This run uses the IHP SG13G2 PDK with a modified .lib file. The gates' delay, capacitance and power values were changed, so the results differ from those of the original IHP SG13G2. The other PDK files (.lef, .gds, wire RC) are unchanged.

**config.mk**
```make
export PLATFORM = ihp-sg13g2
export DESIGN_NAME = mux_scan_nto1
export DESIGN_NICKNAME = d
export VERILOG_FILES = /design/src/rtl/mux_pkg.sv /design/src/rtl/mux_nto1.sv /design/src/rtl/mux_scan_nto1.sv
export SDC_FILE = /design/constraint.sdc
export NUM_CORES = 1
export LEC_CHECK = 0
export BUFFER_PORTS_ARGS = -buffer_cell sg13g2_buf_2
export CORE_AREA = 18 18 81 84
export DETAILED_ROUTE_END_ITERATION = 7
export DIE_AREA = 0 0 99 102
export LIB_FILES = /design/modified/sg13g2_stdcell_typ_1p20V_25C.lib
export PLACE_DENSITY = 0.52
export SLEW_MARGIN = 0
export SYNTH_ARGS = -nofsm -noshare
export SYNTH_HDL_FRONTEND = slang
export SYNTH_HIERARCHICAL = 1
export SYNTH_SLANG_ARGS = --single-unit
```
**constraint.sdc**
```tcl
create_clock -name clk -period 2.9 [get_ports clk]
set_input_delay 0.145 -clock clk [delete_from_list [all_inputs] [get_ports clk]]
set_output_delay 0.145 -clock clk [all_outputs]
set_load 0.02 [all_outputs]
```
**src/rtl/mux_pkg.sv**
```systemverilog
// Shared types and constants for the scanning N-to-1 multiplexer.
// No logic; state encoding and control-input polarities only.
// Imported by the mux datapath and its control wrapper.
package mux_pkg;

  typedef enum logic [1:0] {
    DIS  = 2'd0,
    MAN  = 2'd1,
    SCAN = 2'd2
  } state_t;

  localparam logic MODE_MAN  = 1'b0;
  localparam logic MODE_SCAN = 1'b1;
  localparam logic EN_ACTIVE = 1'b0;

endpackage

```
**src/rtl/mux_nto1.sv**
```systemverilog
// Purely combinational N-to-1 indexed mux, W bits per channel.
// Latency: zero cycles; the select is decoded in the same cycle.
// No flow control; a select of N or above drives all zeros.
module mux_nto1
  import mux_pkg::*;
#(
  parameter int N     = 8,
  parameter int W     = 1,
  parameter int SEL_W = $clog2(N)
) (
  input  logic [N*W-1:0]   i_dat,
  input  logic [SEL_W-1:0] i_sel,
  output logic [W-1:0]     o_dat
);

  // Compare against every legal index; codes with no matching channel fall through to zero.
  always_comb begin
    o_dat = '0;
    for (int k = 0; k < N; k++) begin
      if (i_sel == SEL_W'(k)) begin
        o_dat = i_dat[k*W +: W];
      end
    end
  end

endmodule

```
**src/rtl/mux_scan_nto1.sv**
```systemverilog
// N-to-1 registered mux with manual select or auto-scan (DWELL cycles per channel).
// Latency: one cycle from input sampling to y; strobes align with y.
// No backpressure; valid/wrap are single-cycle pulses the consumer must catch.
module mux_scan_nto1
  import mux_pkg::*;
#(
  parameter int N     = 8,
  parameter int W     = 1,
  parameter int SEL_W = $clog2(N),
  parameter int DWELL = 4
) (
  input  logic             clk,
  input  logic             rst_n,
  input  logic [N*W-1:0]   I,
  input  logic [SEL_W-1:0] S,
  input  logic             En,
  input  logic             mode,
  output logic [W-1:0]     y,
  output logic [SEL_W-1:0] sel_q,
  output logic             valid,
  output logic             wrap
);

  localparam int CNT_W = $clog2(DWELL + 1);

  state_t           r_state;
  state_t           w_state_n;
  logic [CNT_W-1:0] r_cnt;
  logic [SEL_W-1:0] r_sel_q;
  logic [W-1:0]     r_y;
  logic             r_valid;
  logic             r_wrap;

  logic [SEL_W-1:0] w_sel_n;
  logic [W-1:0]     w_mux_y;
  logic             w_dwell_end;
  logic             w_last_ch;
  logic             w_s_in_range;

  assign w_dwell_end = (r_cnt == CNT_W'(DWELL - 1));
  assign w_last_ch   = (r_sel_q == SEL_W'(N - 1));

  // With a power-of-two channel count every select code is a real channel.
  generate
    if (N == (1 << SEL_W)) begin : g_pow2
      assign w_s_in_range = 1'b1;
    end else begin : g_npow2
      assign w_s_in_range = (32'(S) < 32'(N));
    end
  endgenerate

  // Next operating state: disable dominates, then mode picks manual or scan.
  always_comb begin
    w_state_n = DIS;
    if (En == EN_ACTIVE) begin
      w_state_n = (mode == MODE_SCAN) ? SCAN : MAN;
    end
  end

  // Next select: manual follows S, scan steps at dwell end with explicit wrap, disable holds.
  always_comb begin
    w_sel_n = r_sel_q;
    case (w_state_n)
      MAN:  w_sel_n = S;
      SCAN: begin
        if (w_dwell_end) begin
          w_sel_n = w_last_ch ? '0 : r_sel_q + SEL_W'(1);
        end
      end
      default: w_sel_n = r_sel_q;
    endcase
  end

  mux_nto1 #(
    .N     (N),
    .W     (W),
    .SEL_W (SEL_W)
  ) u_mux (
    .i_dat (I),
    .i_sel (w_sel_n),
    .o_dat (w_mux_y)
  );

  // Output, select, dwell counter and strobe registers, driven by the state being entered.
  always_ff @(posedge clk) begin
    if (!rst_n) begin
      r_state <= DIS;
      r_cnt   <= '0;
      r_sel_q <= '0;
      r_y     <= '0;
      r_valid <= 1'b0;
      r_wrap  <= 1'b0;
    end else begin
      r_state <= w_state_n;
      case (w_state_n)
        MAN: begin
          r_cnt  <= '0;
          r_wrap <= 1'b0;
          if (w_s_in_range) begin
            r_sel_q <= S;
            r_y     <= w_mux_y;
            r_valid <= (S != r_sel_q) || (r_state != MAN);
          end else begin
            r_y     <= '0;
            r_valid <= 1'b0;
          end
        end
        SCAN: begin
          r_sel_q <= w_sel_n;
          r_y     <= w_mux_y;
          r_cnt   <= w_dwell_end ? '0 : r_cnt + CNT_W'(1);
          r_valid <= (w_sel_n != r_sel_q) || (r_state != SCAN);
          r_wrap  <= w_dwell_end && w_last_ch;
        end
        default: begin
          r_y     <= '0;
          r_cnt   <= '0;
          r_valid <= 1'b0;
          r_wrap  <= 1'b0;
        end
      endcase
    end
  end

  assign y     = r_y;
  assign sel_q = r_sel_q;
  assign valid = r_valid;
  assign wrap  = r_wrap;

endmodule

```
**ihp-sg13g2_excerpts/config.mk**
```make
# From ihp-sg13g2/config.mk (excerpt)
# The design's config.mk overrides what is set with ?=.
export DONT_USE_CELLS += \
sg13g2_lgcp_1 \
sg13g2_sighold \
sg13g2_slgcp_1 \
sg13g2_dfrbp_2
export MIN_ROUTING_LAYER    ?= Metal2
export MAX_ROUTING_LAYER    ?= Metal5
```
**ihp-sg13g2_excerpts/tech.lef**
```lef
# From ihp-sg13g2/lef/sg13g2_tech.lef (excerpt)
LAYER Metal2
  TYPE ROUTING ;
  DIRECTION VERTICAL ;
  PITCH 0.48 ;
  WIDTH 0.20 ;
END Metal2
LAYER Metal3
  TYPE ROUTING ;
  DIRECTION HORIZONTAL ;
  PITCH 0.42 ;
  WIDTH 0.20 ;
END Metal3
LAYER Metal4
  TYPE ROUTING ;
  DIRECTION VERTICAL ;
  PITCH 0.48 ;
  WIDTH 0.20 ;
END Metal4
LAYER Metal5
  TYPE ROUTING ;
  DIRECTION HORIZONTAL ;
  PITCH 0.42 ;
  WIDTH 0.20 ;
END Metal5
# From ihp-sg13g2/lef/sg13g2_stdcell.lef (excerpt)
SITE CoreSite
  CLASS CORE ;
  SIZE 0.48 BY 3.78 ;
END CoreSite
```
**ihp-sg13g2_excerpts/setRC.tcl**
```tcl
# From ihp-sg13g2/setRC.tcl (excerpt)
# kohm/um and pF/um, for estimates until the routed wires are extracted.
set_layer_rc -layer Metal2 -resistance 2.53519E-03 -capacitance 1.69121E-04
set_layer_rc -layer Metal3 -resistance 1.54329E-03 -capacitance 1.82832E-04
set_layer_rc -layer Metal4 -resistance 6.31424E-04 -capacitance 1.66454E-04
set_layer_rc -layer Metal5 -resistance 6.84051E-04 -capacitance 8.57431E-05
set_wire_rc -signal -resistance 2.07259E-03 -capacitance 1.73072E-04
set_wire_rc -clock -resistance 2.48603E-03 -capacitance 1.44812E-04
```
**ihp-sg13g2_excerpts/modified/cells.lib**
```liberty
/* Modified .lib (not the original IHP SG13G2 values) */
/* An excerpt, not the whole library; the values are the modified ones that the flow read. Cells:
   for some kinds of gate, the type with the most total area after synthesis of the first run. It
   also covers part of the worst setup path after layout of the first run. Some of that path's arcs
   have their delay table, with only the index points near the path's slews and loads. Where several
   tables fit an arc's edges, the slowest sets its delay; tables that set no delay on this path are
   left out. The other tables are samples, cut to their first index points. Everything else is left
   out. */
/* /design/modified/sg13g2_stdcell_typ_1p20V_25C.lib (modified) */
library (sg13g2_stdcell_typ_1p20V_25C) {
  delay_model : table_lookup;
  capacitive_load_unit (1,pf);
  leakage_power_unit : "1pW";
  time_unit : "1ns";
  voltage_unit : "1V";
  input_threshold_pct_fall : 50;
  input_threshold_pct_rise : 50;
  nom_voltage : 1.2;
  output_threshold_pct_fall : 50;
  output_threshold_pct_rise : 50;
  slew_lower_threshold_pct_fall : 20;
  slew_lower_threshold_pct_rise : 20;
  slew_upper_threshold_pct_fall : 80;
  slew_upper_threshold_pct_rise : 80;
  power_lut_template (POWER_7x7ds1) {
    variable_1 : input_transition_time;
    variable_2 : total_output_net_capacitance;
  }
  lu_table_template (TIMING_DELAY_7x7ds1) {
    variable_1 : input_net_transition;
    variable_2 : total_output_net_capacitance;
  }
  power_lut_template (passive_POWER_7x1ds1) {
    variable_1 : input_transition_time;
  }
  cell (sg13g2_a22oi_1) {
    area : 10.8486;
    cell_leakage_power : 209.686;
    pin (Y) {
      direction : "output";
      function : "!((A1*A2)+(B1*B2))";
      max_capacitance : 0.3;
      timing () {
        related_pin : "A1";
        timing_sense : negative_unate;
        timing_type : combinational;
        cell_rise (TIMING_DELAY_7x7ds1) {
          index_1 ("0.0186, 0.0966");
          index_2 ("0.001, 0.0234");
          values ( \
            "0.0740832, 0.254204", \
            "0.112378, 0.299833" \
          );
        }
      }
    }
    pin (A1) {
      direction : "input";
      capacitance : 0.00254496;
      rise_capacitance : 0.00252607;
      fall_capacitance : 0.00256385;
    }
    pin (A2) {
      direction : "input";
      capacitance : 0.00253847;
      rise_capacitance : 0.00258059;
      fall_capacitance : 0.00249635;
    }
    pin (B1) {
      direction : "input";
      capacitance : 0.00249105;
      rise_capacitance : 0.00260354;
      fall_capacitance : 0.00237857;
    }
    pin (B2) {
      direction : "input";
      capacitance : 0.00247262;
      rise_capacitance : 0.00252461;
      fall_capacitance : 0.00242064;
    }
  }
  cell (sg13g2_and2_1) {
    area : 9.072;
    cell_leakage_power : 123.849;
    pin (X) {
      direction : "output";
      function : "(A*B)";
      max_capacitance : 0.3;
      timing () {
        related_pin : "A";
        timing_sense : positive_unate;
        timing_type : combinational;
        cell_fall (TIMING_DELAY_7x7ds1) {
          index_1 ("0.0186, 0.0966");
          index_2 ("0.001, 0.0234");
          values ( \
            "0.0535615, 0.106683", \
            "0.0854406, 0.139887" \
          );
        }
      }
      internal_power () {
        related_pin : "B";
        rise_power (POWER_7x7ds1) {
          index_1 ("0.0186, 0.0966");
          index_2 ("0.001, 0.0234");
          values ( \
            "0.00786682, 0.00827199", \
            "0.00761862, 0.00798133" \
          );
        }
      }
    }
    pin (A) {
      direction : "input";
      capacitance : 0.0022883;
      rise_capacitance : 0.00228993;
      fall_capacitance : 0.00228667;
    }
    pin (B) {
      direction : "input";
      capacitance : 0.00228251;
      rise_capacitance : 0.00233055;
      fall_capacitance : 0.00223447;
    }
  }
  cell (sg13g2_buf_1) {
    area : 7.2576;
    pin (X) {
      direction : "output";
      function : "A";
      max_capacitance : 0.3;
      timing () {
        related_pin : "A";
        timing_sense : positive_unate;
        timing_type : combinational;
        cell_fall (TIMING_DELAY_7x7ds1) {
          index_1 ("0.0966, 0.174");
          index_2 ("0.001, 0.0234, 0.039");
          values ( \
            "0.105997, 0.176249, 0.219585", \
            "0.130722, 0.202695, 0.246167" \
          );
        }
      }
    }
    pin (A) {
      direction : "input";
      capacitance : 0.00224076;
      rise_capacitance : 0.0022698;
      fall_capacitance : 0.00221171;
    }
  }
  cell (sg13g2_buf_4) {
    area : 14.5152;
    cell_leakage_power : 475.669;
    pin (X) {
      direction : "output";
      function : "A";
      max_capacitance : 1.2;
    }
    pin (A) {
      direction : "input";
      capacitance : 0.00366513;
      rise_capacitance : 0.00382061;
      fall_capacitance : 0.00350966;
    }
  }
  cell (sg13g2_dfrbpq_1) {
    area : 48.9888;
    cell_leakage_power : 888.298;
    pin (Q) {
      direction : "output";
      function : "IQ";
      max_capacitance : 0.3;
      timing () {
        related_pin : "CLK";
        timing_sense : non_unate;
        timing_type : rising_edge;
        cell_rise (TIMING_DELAY_7x7ds1) {
          index_1 ("0.0186, 0.0966, 0.174");
          index_2 ("0.001, 0.0234");
          values ( \
            "0.237594, 0.336765", \
            "0.294702, 0.394747", \
            "0.333719, 0.43358" \
          );
        }
      }
    }
    pin (CLK) {
      direction : "input";
      capacitance : 0.00288047;
      rise_capacitance : 0.00308812;
      fall_capacitance : 0.0026382;
      internal_power () {
        rise_power (passive_POWER_7x1ds1) {
          index_1 ("0.0186, 0.0966, 0.174");
          values ( \
            "0.0141399, 0.0136454, 0.0136792" \
          );
        }
      }
    }
    pin (D) {
      direction : "input";
      capacitance : 0.0014764;
      rise_capacitance : 0.00146591;
      fall_capacitance : 0.00148691;
    }
    pin (RESET_B) {
      direction : "input";
      capacitance : 0.00529013;
      rise_capacitance : 0.00530045;
      fall_capacitance : 0.00528152;
    }
    ff (IQ,IQN) {
      clear : "RESET_B'";
      clocked_on : "CLK";
      next_state : "D";
    }
  }
  cell (sg13g2_inv_1) {
    area : 5.4432;
    cell_leakage_power : 92.6147;
    pin (Y) {
      direction : "output";
      function : "!(A)";
      max_capacitance : 0.3;
      timing () {
        related_pin : "A";
        timing_sense : negative_unate;
        timing_type : combinational;
        cell_rise (TIMING_DELAY_7x7ds1) {
          index_1 ("0.0186, 0.0966");
          index_2 ("0.001, 0.0234");
          values ( \
            "0.0277623, 0.114611", \
            "0.0537751, 0.171962" \
          );
        }
      }
    }
    pin (A) {
      direction : "input";
      capacitance : 0.0029248;
      rise_capacitance : 0.00297758;
      fall_capacitance : 0.00287202;
    }
  }
  cell (sg13g2_mux4_1) {
    area : 38.1024;
    cell_leakage_power : 683.513;
    pin (X) {
      direction : "output";
      function : "(A0*(!S0*!S1))+(A1*(S0*!S1))+(A2*(!S0*S1))+(A3*(S0*S1))";
      max_capacitance : 0.3;
      timing () {
        related_pin : "S0";
        timing_sense : negative_unate;
        timing_type : combinational;
        when : "(A2 * !A3 * S1)";
        cell_fall (TIMING_DELAY_7x7ds1) {
          index_1 ("0.174, 0.3294");
          index_2 ("0.001, 0.0234");
          values ( \
            "0.257088, 0.336996", \
            "0.29388, 0.373598" \
          );
        }
      }
      internal_power () {
        related_pin : "S1";
        rise_power (POWER_7x7ds1) {
          index_1 ("0.0186, 0.0966, 0.174");
          index_2 ("0.001, 0.0234, 0.039");
          values ( \
            "0.00609791, 0.00634325, 0.00638072", \
            "0.00633849, 0.00663566, 0.00665518", \
            "0.00656149, 0.00678625, 0.00684529" \
          );
        }
      }
    }
    pin (A0) {
      direction : "input";
      capacitance : 0.0033667;
      rise_capacitance : 0.00341931;
      fall_capacitance : 0.00331409;
    }
    pin (A1) {
      direction : "input";
      capacitance : 0.00333929;
      rise_capacitance : 0.00338867;
      fall_capacitance : 0.00328992;
    }
    pin (A2) {
      direction : "input";
      capacitance : 0.00336507;
      rise_capacitance : 0.00341559;
      fall_capacitance : 0.00331455;
    }
    pin (A3) {
      direction : "input";
      capacitance : 0.0034398;
      rise_capacitance : 0.0034889;
      fall_capacitance : 0.00339069;
    }
    pin (S0) {
      direction : "input";
      capacitance : 0.00998102;
      rise_capacitance : 0.0118951;
      fall_capacitance : 0.00806695;
    }
    pin (S1) {
      direction : "input";
      capacitance : 0.00607184;
      rise_capacitance : 0.00613869;
      fall_capacitance : 0.00600499;
    }
  }
  cell (sg13g2_nand3_1) {
    area : 9.072;
    cell_leakage_power : 128.162;
    pin (Y) {
      direction : "output";
      function : "!(A*B*C)";
      max_capacitance : 0.3;
    }
    pin (A) {
      direction : "input";
      capacitance : 0.00290857;
      rise_capacitance : 0.0029449;
      fall_capacitance : 0.00287224;
    }
    pin (B) {
      direction : "input";
      capacitance : 0.00303958;
      rise_capacitance : 0.00314606;
      fall_capacitance : 0.00293311;
    }
    pin (C) {
      direction : "input";
      capacitance : 0.00300896;
      rise_capacitance : 0.00313125;
      fall_capacitance : 0.00288667;
    }
  }
  cell (sg13g2_nand3b_1) {
    area : 12.7008;
    pin (Y) {
      direction : "output";
      function : "!(!A_N*B*C)";
      max_capacitance : 0.3;
      timing () {
        related_pin : "C";
        timing_sense : negative_unate;
        timing_type : combinational;
        cell_fall (TIMING_DELAY_7x7ds1) {
          index_1 ("0.0186, 0.0966, 0.174");
          index_2 ("0.001, 0.0234");
          values ( \
            "0.103604, 0.337655", \
            "0.146581, 0.390356", \
            "0.17532, 0.435208" \
          );
        }
      }
    }
    pin (A_N) {
      direction : "input";
      capacitance : 0.00224479;
      rise_capacitance : 0.00227505;
      fall_capacitance : 0.00221452;
    }
    pin (B) {
      direction : "input";
      capacitance : 0.00300282;
      rise_capacitance : 0.00310958;
      fall_capacitance : 0.00289605;
    }
    pin (C) {
      direction : "input";
      capacitance : 0.00301974;
      rise_capacitance : 0.00314226;
      fall_capacitance : 0.00289722;
    }
  }
  cell (sg13g2_nor2_1) {
    area : 7.2576;
    cell_leakage_power : 81.265;
    pin (Y) {
      direction : "output";
      function : "!(A+B)";
      max_capacitance : 0.3;
      timing () {
        related_pin : "A";
        timing_sense : negative_unate;
        timing_type : combinational;
        cell_rise (TIMING_DELAY_7x7ds1) {
          index_1 ("0.0186, 0.0966, 0.174");
          index_2 ("0.001, 0.0234");
          values ( \
            "0.04027, 0.166", \
            "0.0629862, 0.195878", \
            "0.0753293, 0.221948" \
          );
        }
      }
    }
    pin (A) {
      direction : "input";
      capacitance : 0.00364882;
      rise_capacitance : 0.00361462;
      fall_capacitance : 0.00368302;
    }
    pin (B) {
      direction : "input";
      capacitance : 0.00350287;
      rise_capacitance : 0.00359132;
      fall_capacitance : 0.00341441;
    }
  }
  cell (sg13g2_o21ai_1) {
    area : 9.072;
    cell_leakage_power : 143.103;
    pin (Y) {
      direction : "output";
      function : "!((A1+A2)*B1)";
      max_capacitance : 0.3;
      timing () {
        related_pin : "A1";
        timing_sense : negative_unate;
        timing_type : combinational;
        cell_rise (TIMING_DELAY_7x7ds1) {
          index_1 ("0.0186, 0.0966");
          index_2 ("0.001, 0.0234, 0.039");
          values ( \
            "0.0681783, 0.2281, 0.337604", \
            "0.0972553, 0.261153, 0.370945" \
          );
        }
      }
    }
    pin (A1) {
      direction : "input";
      capacitance : 0.00364127;
      rise_capacitance : 0.00374131;
      fall_capacitance : 0.00354123;
    }
    pin (A2) {
      direction : "input";
      capacitance : 0.00360785;
      rise_capacitance : 0.00380974;
      fall_capacitance : 0.00340595;
    }
    pin (B1) {
      direction : "input";
      capacitance : 0.0034664;
      rise_capacitance : 0.00356359;
      fall_capacitance : 0.00336921;
    }
  }
  cell (sg13g2_or4_1) {
    area : 14.5152;
    cell_leakage_power : 152.654;
    pin (X) {
      direction : "output";
      function : "(A+B+C+D)";
      max_capacitance : 0.3;
      timing () {
        related_pin : "B";
        timing_sense : positive_unate;
        timing_type : combinational;
        cell_fall (TIMING_DELAY_7x7ds1) {
          index_1 ("0.0966, 0.174");
          index_2 ("0.001, 0.0234, 0.039");
          values ( \
            "0.330483, 0.468956, 0.534811", \
            "0.361975, 0.501418, 0.567646" \
          );
        }
      }
    }
    pin (A) {
      direction : "input";
      capacitance : 0.0024067;
      rise_capacitance : 0.00241895;
      fall_capacitance : 0.00239445;
    }
    pin (B) {
      direction : "input";
      capacitance : 0.00232235;
      rise_capacitance : 0.00235499;
      fall_capacitance : 0.00228972;
    }
    pin (C) {
      direction : "input";
      capacitance : 0.00229188;
      rise_capacitance : 0.00233929;
      fall_capacitance : 0.00224448;
    }
    pin (D) {
      direction : "input";
      capacitance : 0.00221553;
      rise_capacitance : 0.00231251;
      fall_capacitance : 0.00211855;
    }
  }
  cell (sg13g2_tiehi) {
    area : 7.2576;
    cell_leakage_power : 91.1638;
    pin (L_HI) {
      direction : "output";
      function : "1";
    }
  }
  cell (sg13g2_xnor2_1) {
    area : 14.5152;
    cell_leakage_power : 231.773;
    pin (Y) {
      direction : "output";
      function : "!(A^B)";
      max_capacitance : 0.3;
      timing () {
        related_pin : "A";
        timing_sense : non_unate;
        timing_type : combinational;
        cell_rise (TIMING_DELAY_7x7ds1) {
          index_1 ("0.0186, 0.0966, 0.174");
          index_2 ("0.001, 0.0234, 0.039");
          values ( \
            "0.0516763, 0.177094, 0.26253", \
            "0.0778409, 0.207654, 0.293435", \
            "0.0940948, 0.234049, 0.320571" \
          );
        }
      }
    }
    pin (A) {
      direction : "input";
      capacitance : 0.0047223;
      rise_capacitance : 0.00475018;
      fall_capacitance : 0.00469442;
    }
    pin (B) {
      direction : "input";
      capacitance : 0.00427418;
      rise_capacitance : 0.00429207;
      fall_capacitance : 0.00425629;
    }
  }
}
```
Results with the modified .lib:
---- Word level (Yosys, flattened, before mapping) ----
Index checks and enable logic that the tools add are counted.
cells by class
  add/sub/neg operators ................... 2
  equal/unequal tests ..................... 15
  bitwise logic cells ..................... 2
  reductions and logical operators ........ 9
  mux-type cells .......................... 15
operator list
  cell                                                              count
  3-bit == test (second input constant)                             5
  3-bit case mux with 2 select lines                                2
  3-bit by 2-bit == test with 1-bit output (second input constant)  3
  1-bit two-way mux                                                 8
  3-bit by 1-bit adder with 3-bit output (second input constant)    2
  3-bit two-way mux                                                 2
  3-bit != test                                                     2
  2-bit two-way mux                                                 2
  2-bit AND reduction                                               2
  3-bit by 1-bit == test with 1-bit output (second input constant)  1
  3-bit zero test                                                   1
  3-bit OR reduction                                                1
  2-bit by 1-bit == test with 1-bit output (second input constant)  1
  2-bit == test (second input constant)                             1
  1-bit logical OR                                                  2
  2-bit by 1-bit != test with 1-bit output (second input constant)  1
  2-bit != test (second input constant)                             1
  1-bit NOT                                                         2
  1-bit case mux with 2 select lines                                1
  2-bit nonzero test                                                1
  2-bit OR reduction                                                1
  1-bit logical AND                                                 1
storage, ports and cells
  input bits .............................. 15
  word-level logic and storage cells ...... 49
  output and inout bits ................... 6
  flip-flop bits (word level) ............. 11

---- Logic depth before layout (Yosys ltp) ----
Gate-level depths: netlist of the first run.
  depth in word-level cells ............... 13
  gate-level depth with buffers ........... 8
  depth with buffers taken out ............ 7

---- By module ----
Netlist of the first run, hierarchy kept.
modules (own cells, without submodules)
  module         sequential area each (µm²)  cells an instance  times used  area each (µm²)
  mux_scan_nto1  538.9                       60                 1           1016.0
  mux_nto1       0.0                         3                  1           94.3

---- Worst setup path after synthesis of the first run ----
Ideal clock, no wire load.
  kind .................................... reg2reg
  start point ............................. register r_cnt[0]
  end point ............................... register r_y (netlist: y)
  clock period less this slack ............ 1.765 ns
  data arrival time ....................... 1.588 ns
  buffers on the path ..................... 1
  data required time ...................... 2.723 ns
  slack ................................... 1.135 ns
  stages on the path, launching flop included .. 8
  library setup time ...................... 0.177 ns
  cells stage by stage .................... dfrbpq_1 -> nand3b_1 -> buf_4 -> or4_1 -> nand3_1 -> mux4_1 -> mux2_1 -> and2_1
on the way
  cells in the longest elaborated chain, start to end .. 12
  elaborated cells on any way between the ends .. 19
ends and longest elaborated chain
  item                                          line                  source
  start: declaration                            mux_scan_nto1.sv:28   logic [CNT_W-1:0] r_cnt;
  start signal: assignment                      mux_scan_nto1.sv:111  r_cnt <= w_dwell_end ? '0 : r_cnt + CNT_W'(1);
  3-bit by 2-bit == test with 1-bit output (*)  mux_scan_nto1.sv:40   assign w_dwell_end = (r_cnt == CNT_W'(DWELL - 1));
  3-bit two-way mux (*)                         mux_scan_nto1.sv:66   if (w_dwell_end) begin
  3-bit case mux with 2 select lines (*)        mux_scan_nto1.sv:63   case (w_state_n)
  net w_sel_n[2]                                mux_scan_nto1.sv:34   logic [SEL_W-1:0] w_sel_n;
  3-bit zero test                               mux_nto1.sv:20        if (i_sel == SEL_W'(k)) begin
  1-bit two-way mux (7 in series)               mux_nto1.sv:20
  1-bit two-way mux (*)                         mux_nto1.sv:20
  net w_mux_y                                   mux_scan_nto1.sv:35   logic [W-1:0] w_mux_y;
  end signal: assignment                        mux_scan_nto1.sv:101  r_y <= w_mux_y;
  end signal: assignment                        mux_scan_nto1.sv:110  r_y <= w_mux_y;
  end: declaration                              mux_scan_nto1.sv:30   logic [W-1:0] r_y;
Mark *: on every way through the listed nets, which the timed path passes. The rest lies on a longest branch.
A chain may end at the register's enable or synchronous reset.

---- Worst setup path in the final report of the first run ----
Same ends and word-level chain as after synthesis.

---- The excerpt's cells in the synthesized netlist of the first run ----
instances and area
  cell type        count  area of all instances (µm²)
  dfrbpq_1         11     538.9
  mux4_1           2      76.2
  and2_1           5      45.4
  xnor2_1          3      43.5
  nand3_1          4      36.3
  nor2_1           5      36.3
  o21ai_1          4      36.3
  a22oi_1          3      32.5
  buf_4            2      29.0
  or4_1            2      29.0
  inv_1            5      27.2
  nand3b_1         1      12.7
  tiehi            1      7.3
  other types (9)  15     159.7
  all cells        63     1110.3

---- Slew, load and delay along the final worst setup path of the first run ----
Extracted parasitics: loads include the wires, and delays are computed at the effective capacitance, not at the whole load.
launch
  kind .................................... reg2reg
  clock arrival at the launching flip-flop .. 0.1999 ns
arc by arc
  cell type  timing arc  edges         wire delay to the input (ns)  input slew (ns)  output load (pF)  cell delay (ns)  arrival at the output (ns)
  dfrbpq_1   CLK to Q    rise to rise  0.0000                        0.0772           0.0179            0.3556           0.5556
  nand3b_1   C to Y      rise to fall  0.0001                        0.1221           0.0027            0.1748           0.7304
  buf_1      A to X      fall to fall  0.0000                        0.0982           0.0328            0.2028           0.9333
  or4_1      B to X      fall to fall  0.0003                        0.1333           0.0045            0.3673           1.3009
  nand3_1    A to Y      fall to rise  0.0000                        0.0764           0.0305            0.2429           1.5438
  mux4_1     S0 to X     rise to fall  0.0005                        0.2491           0.0047            0.2882           1.8326
  mux2_1     A1 to X     fall to fall  0.0000                        0.0488           0.0035            0.1164           1.9490
  and2_1     A to X      fall to fall  0.0000                        0.0362           0.0022            0.0636           2.0126
at the end point
  data arrival time ....................... 2.0126 ns
  data required time ...................... 2.9612 ns
  slack ................................... 0.9486 ns

Results with the modified .lib:
==> run metrics, run 1 <==
clock slew at reported path FFs 90 ps; number of I/O pins 21; CTS H-Tree Depth 1; total CTS buffers 3; DRT Pass-1 Iters 4; HP Start rst_n; max-fanout violation count 0; reg-to-reg startpoint r_cnt[0]$_SDFF_PP0_; root buf cell buf_2; area leader, netlist dfrbpq_1; share of cells above drive strength 1 23.7%; post-DR vias/cell 5.31; hold_buf cts 0; sequential-to-total area share from yosys stat 48.5%; Metal3 WL 998 um; Worst Setup Start Kind register; Detailed Place HPWL 1.74 mm; LEAKAGE 259 nW; clk buf depth 2; Routability Congestion 0.578; initial antenna violation count 0; Setup Buffers After CTS 0; synthesized area 1110 um^2; pwr dens 259 nW/um^2; Iter 0 DRT Violations 51; most common cell after layout, fill and taps aside buf_2; number of distinct library cells after synthesis 22; CTS resizes 0; Core ar. 4010 um^2; Final TNS setup 0 ps; min Tclk post-route 1950 ps; DRC violations left 0; Area contributors post-synth dfrbpq_1, mux4_1, and2_1; Avg Inst Size Synth 17.6 um^2; commonest non-fill, non-tap cells in the layout buf_2, dfrbpq_1, tiehi, inv_1; Tightest Pin Transition 358 ps; largest net degree at the start of global routing 9; DR WL/cell 21.5 um; Skew-Pair Late Insertion Delay 210 ps; max-slew violation count 0; Post-synth top flop dfrbpq_1; nets@finish 113; full die area 10100 um^2; Critical Path Source r_cnt[0]$_SDFF_PP0_; CTS tree built; Synth top area share 48.5%; Setup crit end kind register; CTS Sinks 11; Die H 102 um; Placement Cell Area 1350 um^2; Arrival @ worst endpoint 2010 ps; Max IR drop VDD 0.00114 V; vias in the first global route 551; Metal4 routed WL 31 um; I/O Buffers 20; f_max 512 MHz; GRT Total Usage 3.31%; slew margin rel. 85.7%; GRT Residual Overflow 0; Worst Hold Class in2reg; register bit total from synthesis 11; drt total wl 2.09 mm; crit path kind reg2reg; Final setup viols 0; Layout area overhead 24.5%; initial core utilization 27.7%; Max Cap Viol 0; global-route wire length before repair 3.48 mm; Chip Width 99 um; Post-Layout Cell Count 97; Max Clock Skew 6.53 ps; placed insts 93; status finished, final reports clean; Fin. Hold Viols 0; period utilization 67.3%; Req. time, crit path 2960 ps; Std-Cell Rows 17; CP max FO 8; Metal2 Wirelength 1.06 mm; RSZ-0062 raised after global routing false; cell area after layout 1380 um^2; Post-Syn Instances 63; tap cells 0; Antenna Cells 0; Vias 515; Final ANT Viol Nets 0; Yosys Warn Count 4
registers in the layout (all words and copies together), names as in the netlist:
register,count
sel_q,3
valid,1
r_cnt,3
wrap,1
r_state,2
y,1
stage by stage:
| step | worst slack, ps | total power (W) | util [%] | hold WS, ps |
|---|---|---|---|---|
| after floorplan | 1140 | 0.000298 | - | 248 |
| after global placement | 1000 | 0.000312 | 33.7 | 386 |
| after detailed placement | 979 | 0.000312 | 33.7 | 381 |
| after CTS | 952 | 0.000362 | 34.5 | 134 |
| after global routing | 820 | 0.000374 | 34.5 | 124 |
| final | 949 | 0.000358 | 34.5 | 146 |
synth_stat cells (3+ instances only):
cell and number:
dfrbpq_1 11, and2_1 5, inv_1 5, xnor2_1 3, nor2_1 5, a22oi_1 3, nand2_1 4, o21ai_1 4
nand3_1 4
routing by layer:
layer	up-vias	track usage, %	part of all wire [%]
Metal1	287	-	-
Metal2	224	8.37	51
Metal3	4	5.17	48
Metal4	0	0	1.5
Metal5	-	0	0
logic make-up (layout without fill, tap and decap cells):
logic type	after synthesis	in the layout	share of synthesized area, %
AND/OR/NAND/NOR	29	29	24.7
flip-flops	11	11	48.5
multiplexers	3	3	8.50
AO/OA/AOI/OAI	8	8	7.34
XOR/XNOR	4	4	5.23
buffers and inverters	7	31	5.07
other	1	11	0.654
where the power goes:
part / switching (W) / internal, W / total (W)
logic: 0.0000176 / 0.0000176 / 0.0000352
clock network: 0.0000316 / 0.0000206 / 0.0000524
registers: 0.00000287 / 0.000268 / 0.000271
critical path, stage by stage, from the launching register on:
cell      delay [ps]
dfrbpq_1         360
nand3b_1         170
buf_1            200
or4_1            370
nand3_1          240
mux4_1           290
mux2_1           120
and2_1            60
final timing paths:
check | to | slack [ps] | cells after the start
worst min-delay path | sel_q[1]$_SDFFE_PN0P_ | 150 | 2
worst max-delay path | y$_SDFF_PN0_ | 950 | 7
worst max register to register | y$_SDFF_PN0_ | 950 | 7
worst min register to register | r_cnt[2]$_SDFF_PP0_ | 400 | 1
layout make-up:
| type | instances | area [um^2] |
|---|---|---|
| fill | 281 | 2630 |
| clock buffer | 3 | 27.2 |
| multi-input combinational | 44 | 508 |
| tie | 11 | 79.8 |
| inverter | 5 | 27.2 |
| sequential | 11 | 539 |
| timing repair buffer | 22 | 196 |
| clock inverter | 1 | 5.44 |
(Power assumes the default switching activity.)
==> run 2: changes to the inputs <==
- clock period: 2.9 -> 2 ns (I/O delays scaled with it)
Results with the modified .lib:
==> run metrics, run 2 (synthesized netlist as in run 1, its figures left out) <==
slew margin rel. 85.4% (was 85.7%); Hold WS 82.7 ps (was 146 ps); RSZ-0062 raised after global routing false (unchanged); Final ANT Viol Nets 0 (unchanged); GRT Residual Overflow 0 (unchanged); max-fanout violation count 0 (unchanged); period utilization 92.6% (was 67.3%); CTS Sinks 11 (unchanged); Setup crit end kind register (unchanged); Metal3 Resource Use GR 5.24% (was 5.17%); I/O Buffers 20 (unchanged); Layout area overhead 27.0% (was 24.5%); share of cells above drive strength 1 25.0% (was 23.7%); CTS tree built (unchanged); full die area 10100 um^2 (unchanged); DR WL/cell 21.7 um (was 21.5 um); Tightest Pin Transition 365 ps (was 358 ps); min Tclk post-route 1850 ps (was 1950 ps); Worst Hold Class in2reg (unchanged); Fin. Hold Viols 0 (unchanged); CP max stage delay 360 ps (was 370 ps); LEAKAGE 256 nW (was 259 nW); f_max 540 MHz (was 512 MHz); Antenna Cells 0 (unchanged); post-DR vias/cell 5.19 (was 5.31); status finished, final reports clean (unchanged); Std-Cell Rows 17 (unchanged); most common cell after layout, fill and taps aside buf_2 (unchanged); total CTS buffers 3 (unchanged); Chip Width 99 um (unchanged); top cell family by delay on the critical path simple AND/OR/NAND/NOR gates (unchanged); commonest non-fill, non-tap cells in the layout buf_2, dfrbpq_1, tiehi, inv_1 (unchanged); crit path kind reg2reg (unchanged); Max Clock Skew 15.4 ps (was 6.53 ps); GRT Total Usage 3.36% (was 3.31%); number of I/O pins 21 (unchanged); final core utilization 35.2% (was 34.5%); Detailed Place HPWL 1.80 mm (was 1.74 mm); DRC violations left 0 (unchanged); Skew-Pair Late Insertion Delay 220 ps (was 210 ps); initial core utilization 27.7% (unchanged); Final TNS setup 0 ps (unchanged); Metal3 WL 980 um (was 998 um); max-slew violation count 0 (unchanged); Iter 0 DRT Violations 25 (was 51); HP Start rst_n (unchanged); Req. time, crit path 2080 ps (was 2960 ps); Max Cap Viol 0 (unchanged); clk buf depth 2 (unchanged); FILL cells 278 (was 281); CP max FO 4 (was 8); largest net degree at the start of global routing 9 (unchanged); CP bufs+invs 1 (unchanged); Worst Setup Start Kind register (unchanged); crit-path cells nand3b_1, buf_2, or4_1, nand3_1, mux4_1, mux2_1, and2_1 (was nand3b_1, buf_1, or4_1, nand3_1, mux4_1, mux2_1, and2_1); PnR Total Power 0.000524 W (was 0.000358 W); Core ar. 4010 um^2 (unchanged); Metal2 Wirelength 1.19 mm (was 1.06 mm); clock slew at reported path FFs 100 ps (was 90 ps); global-route wire length before repair 3.56 mm (was 3.48 mm); Final setup viols 0 (unchanged); CTS H-Tree Depth 1 (unchanged); Critical Path Source r_cnt[0]$_SDFF_PP0_ (unchanged); Metal2 usage 8.51% (was 8.37%); Routability Congestion 0.572 (was 0.578); Metal4 routed WL 0 um (was 31 um); initial antenna violation count 0 (unchanged); Arrival @ worst endpoint 1930 ps (was 2010 ps); pwr dens 372 nW/um^2 (was 259 nW/um^2); Die H 102 um (unchanged); reg-to-reg startpoint r_cnt[0]$_SDFF_PP0_ (unchanged); DRT Pass-1 Iters 2 (was 4); drt total wl 2.17 mm (was 2.09 mm); Max IR drop VDD 0.00211 V (was 0.00114 V); vias in the first global route 563 (was 551); GRT busiest layer Metal2 (unchanged); root buf cell buf_2 (unchanged); Vias 519 (was 515); nets@finish 116 (was 113); Metal4 usage 0% (unchanged); tap cells 0 (unchanged); Slowest cell on crit path dfrbpq_1 (was or4_1)
[run 2: timing repair]
action | in CTS | in global routing
setup buffers | 0 | 1
gates resized for setup | 0 | 1
hold buffers | 0 | 0
endpoints found under the setup margin | 0 | 1
hold endpoints to repair | 0 | 0
[run 2: per-layer routing]
metal	share of wire (%)	up-vias
Metal1	-	294
Metal2	55	225
Metal3	45	0
Metal4	0	0
Metal5	0	-
[run 2: worst paths after layout]
path	to	slack, ps	cells after the start
hold reg to reg	r_cnt[2]$_SDFF_PP0_	400	1
setup reg to reg	y$_SDFF_PN0_	150	7
setup / recovery	y$_SDFF_PN0_	150	7
hold / removal	sel_q[2]$_SDFFE_PN0P_	80	2
[run 2: final cells by class]
class                           instances  area [um^2]  area share, %
Clock inverter                          1         5.44          0.386
Inverter                                5         27.2           1.93
Clock buffer                            3         27.2           1.93
Multi-Input combinational cell         44          512           36.3
Sequential cell                        11          539           38.2
Timing Repair Buffer                   25          220           15.6
Tie cell                               11         79.8           5.66
[run 2: metrics by stage]
step                      std cells  setup WS [ps]  area (um^2)
final                           100            147         1410
after global routing            100           21.2         1410
after CTS                        99           69.6         1400
after detailed placement         95           80.0         1360
after global placement           95            166         1360
after floorplan                  73            235         1180
[run 2: power breakdown]
part	total, W	switching (W)	internal (W)
Sequential	0.000391	0.00000396	0.000387
Combinational	0.0000525	0.0000267	0.0000258
Clock	0.0000802	0.0000500	0.0000300
==> run 3: changes to the inputs <==
- ABC_AREA: default -> 1
- BUFFER_PORTS_ARGS: -buffer_cell sg13g2_buf_2 -> -buffer_cell sg13g2_buf_4
- PLACE_DENSITY: 0.52 -> 0.54
- clock period: 2 -> 1.85 ns (I/O delays scaled with it)
Results with the modified .lib:
==> run metrics, run 3 <==
initial antenna violation count 0 (unchanged); Vias 613 (was 519); Avg Inst Size Synth 13.7 um^2 (was 17.6 um^2); f_max 615 MHz (was 540 MHz); Post-Syn Instances 86 (was 63); CP max FO 5 (was 4); Fin. Hold Viols 0 (unchanged); pwr dens 363 nW/um^2 (was 372 nW/um^2); nets@finish 138 (was 116); R2R Setup Slk 220 ps (was 150 ps); clock slew at reported path FFs 80 ps (was 100 ps); Yosys Warn Count 4 (unchanged); most common library cells after synthesis nor2_1, inv_1, nor3_1 (was dfrbpq_1, and2_1, inv_1, nor2_1); root buf cell buf_2 (unchanged); Worst Hold Class in2reg (unchanged); max-slew violation count 0 (unchanged); Worst Setup Start Kind register (unchanged); Max Cap Viol 0 (unchanged); Routability Congestion 0.493 (was 0.572); Final TNS setup 0 ps (unchanged); DRT Pass-1 Iters 4 (was 2); number of distinct library cells after synthesis 21 (was 22); slew margin rel. 91.5% (was 85.4%); Post-Layout Cell Count 122 (was 100); sequential-to-total area share from yosys stat 45.9% (was 48.5%); Post-synth top flop dfrbpq_1 (unchanged); vias in the first global route 646 (was 563); post-DR vias/cell 5.02 (was 5.19); Final ANT Viol Nets 0 (unchanged); Chip Width 99 um (unchanged); Antenna Cells 0 (unchanged); Detailed Place HPWL 1.95 mm (was 1.80 mm); Area contributors post-synth dfrbpq_1, nor2_1, nor3_1 (was dfrbpq_1, mux4_1, and2_1); CTS tree built (unchanged); RSZ-0062 raised after global routing false (unchanged); reg2reg end y$_SDFF_PN0_ (unchanged); largest net degree at the start of global routing 7 (was 9); most frequent cell after synthesis nor2_1 (was dfrbpq_1); synthesized area 1170 um^2 (was 1110 um^2); Hold WS 58.0 ps (was 82.7 ps); status finished, final reports clean (unchanged); DR WL/cell 18.9 um (was 21.7 um); Skew-Pair Late Insertion Delay 210 ps (was 220 ps); GRT Total Usage 3.72% (was 3.36%); DRC violations left 0 (unchanged); total CTS buffers 3 (unchanged); LEAKAGE 244 nW (was 256 nW); full die area 10100 um^2 (unchanged); min Tclk post-route 1630 ps (was 1850 ps); number of I/O pins 21 (unchanged); Req. time, crit path 1900 ps (was 2080 ps); most common cell after layout, fill and taps aside nor2_1 (was buf_2); placed insts 117 (was 95); Hold Path Depth 2 (unchanged); CTS H-Tree Depth 1 (unchanged); initial core utilization 29.3% (was 27.7%); reg-to-reg startpoint sel_q[1]$_SDFFE_PN0P_ (was r_cnt[0]$_SDFF_PP0_); Iter 0 DRT Violations 31 (was 25); hold_buf cts 0 (unchanged); clk buf depth 2 (unchanged); global-route wire length before repair 4.00 mm (was 3.56 mm); FILL cells 264 (was 278); Layout area overhead 35.1% (was 27.0%); Final setup viols 0 (unchanged); max-fanout violation count 0 (unchanged); I/O Buffers 20 (unchanged); Max Clock Skew 4.18 ps (was 15.4 ps); HP Start rst_n (unchanged); Arrival @ worst endpoint 1680 ps (was 1930 ps); share of cells above drive strength 1 27.0% (was 25.0%); CTS Sinks 11 (unchanged); period utilization 88.0% (was 92.6%); Tightest Pin Transition 213 ps (was 365 ps); Die H 102 um (unchanged); Std-Cell Rows 17 (unchanged); area leader, netlist dfrbpq_1 (unchanged); crit path kind reg2reg (unchanged); R2R depth 12 (was 7); Max IR drop VDD 0.00241 V (was 0.00211 V); GRT Residual Overflow 0 (unchanged); drt total wl 2.30 mm (was 2.17 mm); Setup crit end kind register (unchanged); Synth top area share 45.9% (was 48.5%); Worst Hold End sel_q[2]$_SDFFE_PN0P_ (unchanged); Core ar. 4010 um^2 (unchanged); commonest non-fill, non-tap cells in the layout nor2_1, buf_4, inv_1, nor3_1, tiehi (was buf_2, dfrbpq_1, tiehi, inv_1); register bit total from synthesis 11 (unchanged); tap cells 0 (unchanged)
==> run 3: cell types whose count changed after synthesis, moves of 4 or more <==
cell     delta
nand3_1     -4
nor3_1     +12
inv_1       +7
nor2b_1     +7
nor2_1     +17
==> run 3: logic make-up after synthesis <==
group | Yosys count | share of synthesized area (%)
AOI/OAI and AO/OA | 4 | 3.39
xor gates and xnor gates | 2 | 2.47
buffers and inverters | 15 | 7.73
DFF | 11 | 45.9
other | 1 | 0.618
and+or+nand+nor | 53 | 39.9
==> run 3: repair_timing <==
| item | in CTS | in global routing |
|---|---|---|
| setup buffers | 0 | 1 |
| endpoints found under the setup margin | 0 | 1 |
| resized for setup | 0 | 1 |
==> run 3: power by group <==
group / switching, W / internal [W]
sequential: 0.00000324 / 0.000419
clock: 0.0000507 / 0.0000323
combinational: 0.0000355 / 0.0000349
==> run 3: worst max path at each step <==
stage / from / endpoint / slack [ps] / depth (start not counted)
after floorplan: sel_q[0]$_SDFFE_PN0P_ / y$_SDFF_PN0_ / 300 / 12
after global placement: r_cnt[0]$_SDFF_PP0_ / y$_SDFF_PN0_ / 270 / 12
after detailed placement: r_cnt[0]$_SDFF_PP0_ / y$_SDFF_PN0_ / 250 / 12
after CTS: r_cnt[0]$_SDFF_PP0_ / y$_SDFF_PN0_ / 210 / 12
after global routing: r_cnt[1]$_SDFF_PP0_ / y$_SDFF_PN0_ / 9 / 12
final: sel_q[1]$_SDFFE_PN0P_ / y$_SDFF_PN0_ / 220 / 12
==> run 3: cell type report <==
cell class / count / area (um^2) / area share (%)
Clock buffer: 3 / 27.2 / 1.72
Clock inverter: 1 / 5.44 / 0.343
Inverter: 15 / 90.7 / 5.72
Multi-Input combinational cell: 59 / 537 / 33.9
Sequential cell: 11 / 541 / 34.1
Tie cell: 11 / 79.8 / 5.03
Timing Repair Buffer: 22 / 305 / 19.2
==> run 3: worst max-delay path, stage by stage (launching register included) <==
cell	delay (ps)
dfrbpq_1	370
inv_1	120
nor4_2	190
xnor2_1	130
nor2b_1	70
nor2b_2	70
inv_2	100
inv_4	70
nor2_2	30
nor3_1	100
nor3_1	70
nor2_1	60
and2_1	80
==> run 3: per-stage QoR <==
stage	cell area, um^2	power (W)	setup slack [ps]	util [%]
after global placement	1540	0.000502	273	38.5
after floorplan	1250	0.000471	300	-
after detailed placement	1540	0.000502	249	38.5
after global routing	1590	0.000601	9.00	39.5
final	1590	0.000576	223	39.5
after CTS	1580	0.000581	207	39.3
==> run 3: layer usage <==
layer / share of wire (%) / up-vias / wire, um / track usage, %
Metal1: - / 337 / - / -
Metal2: 57 / 264 / 1310 / 10.4
Metal3: 41 / 12 / 935 / 5.05
Metal4: 2.3 / 0 / 52 / 0
Metal5: 0 / - / 0 / 0
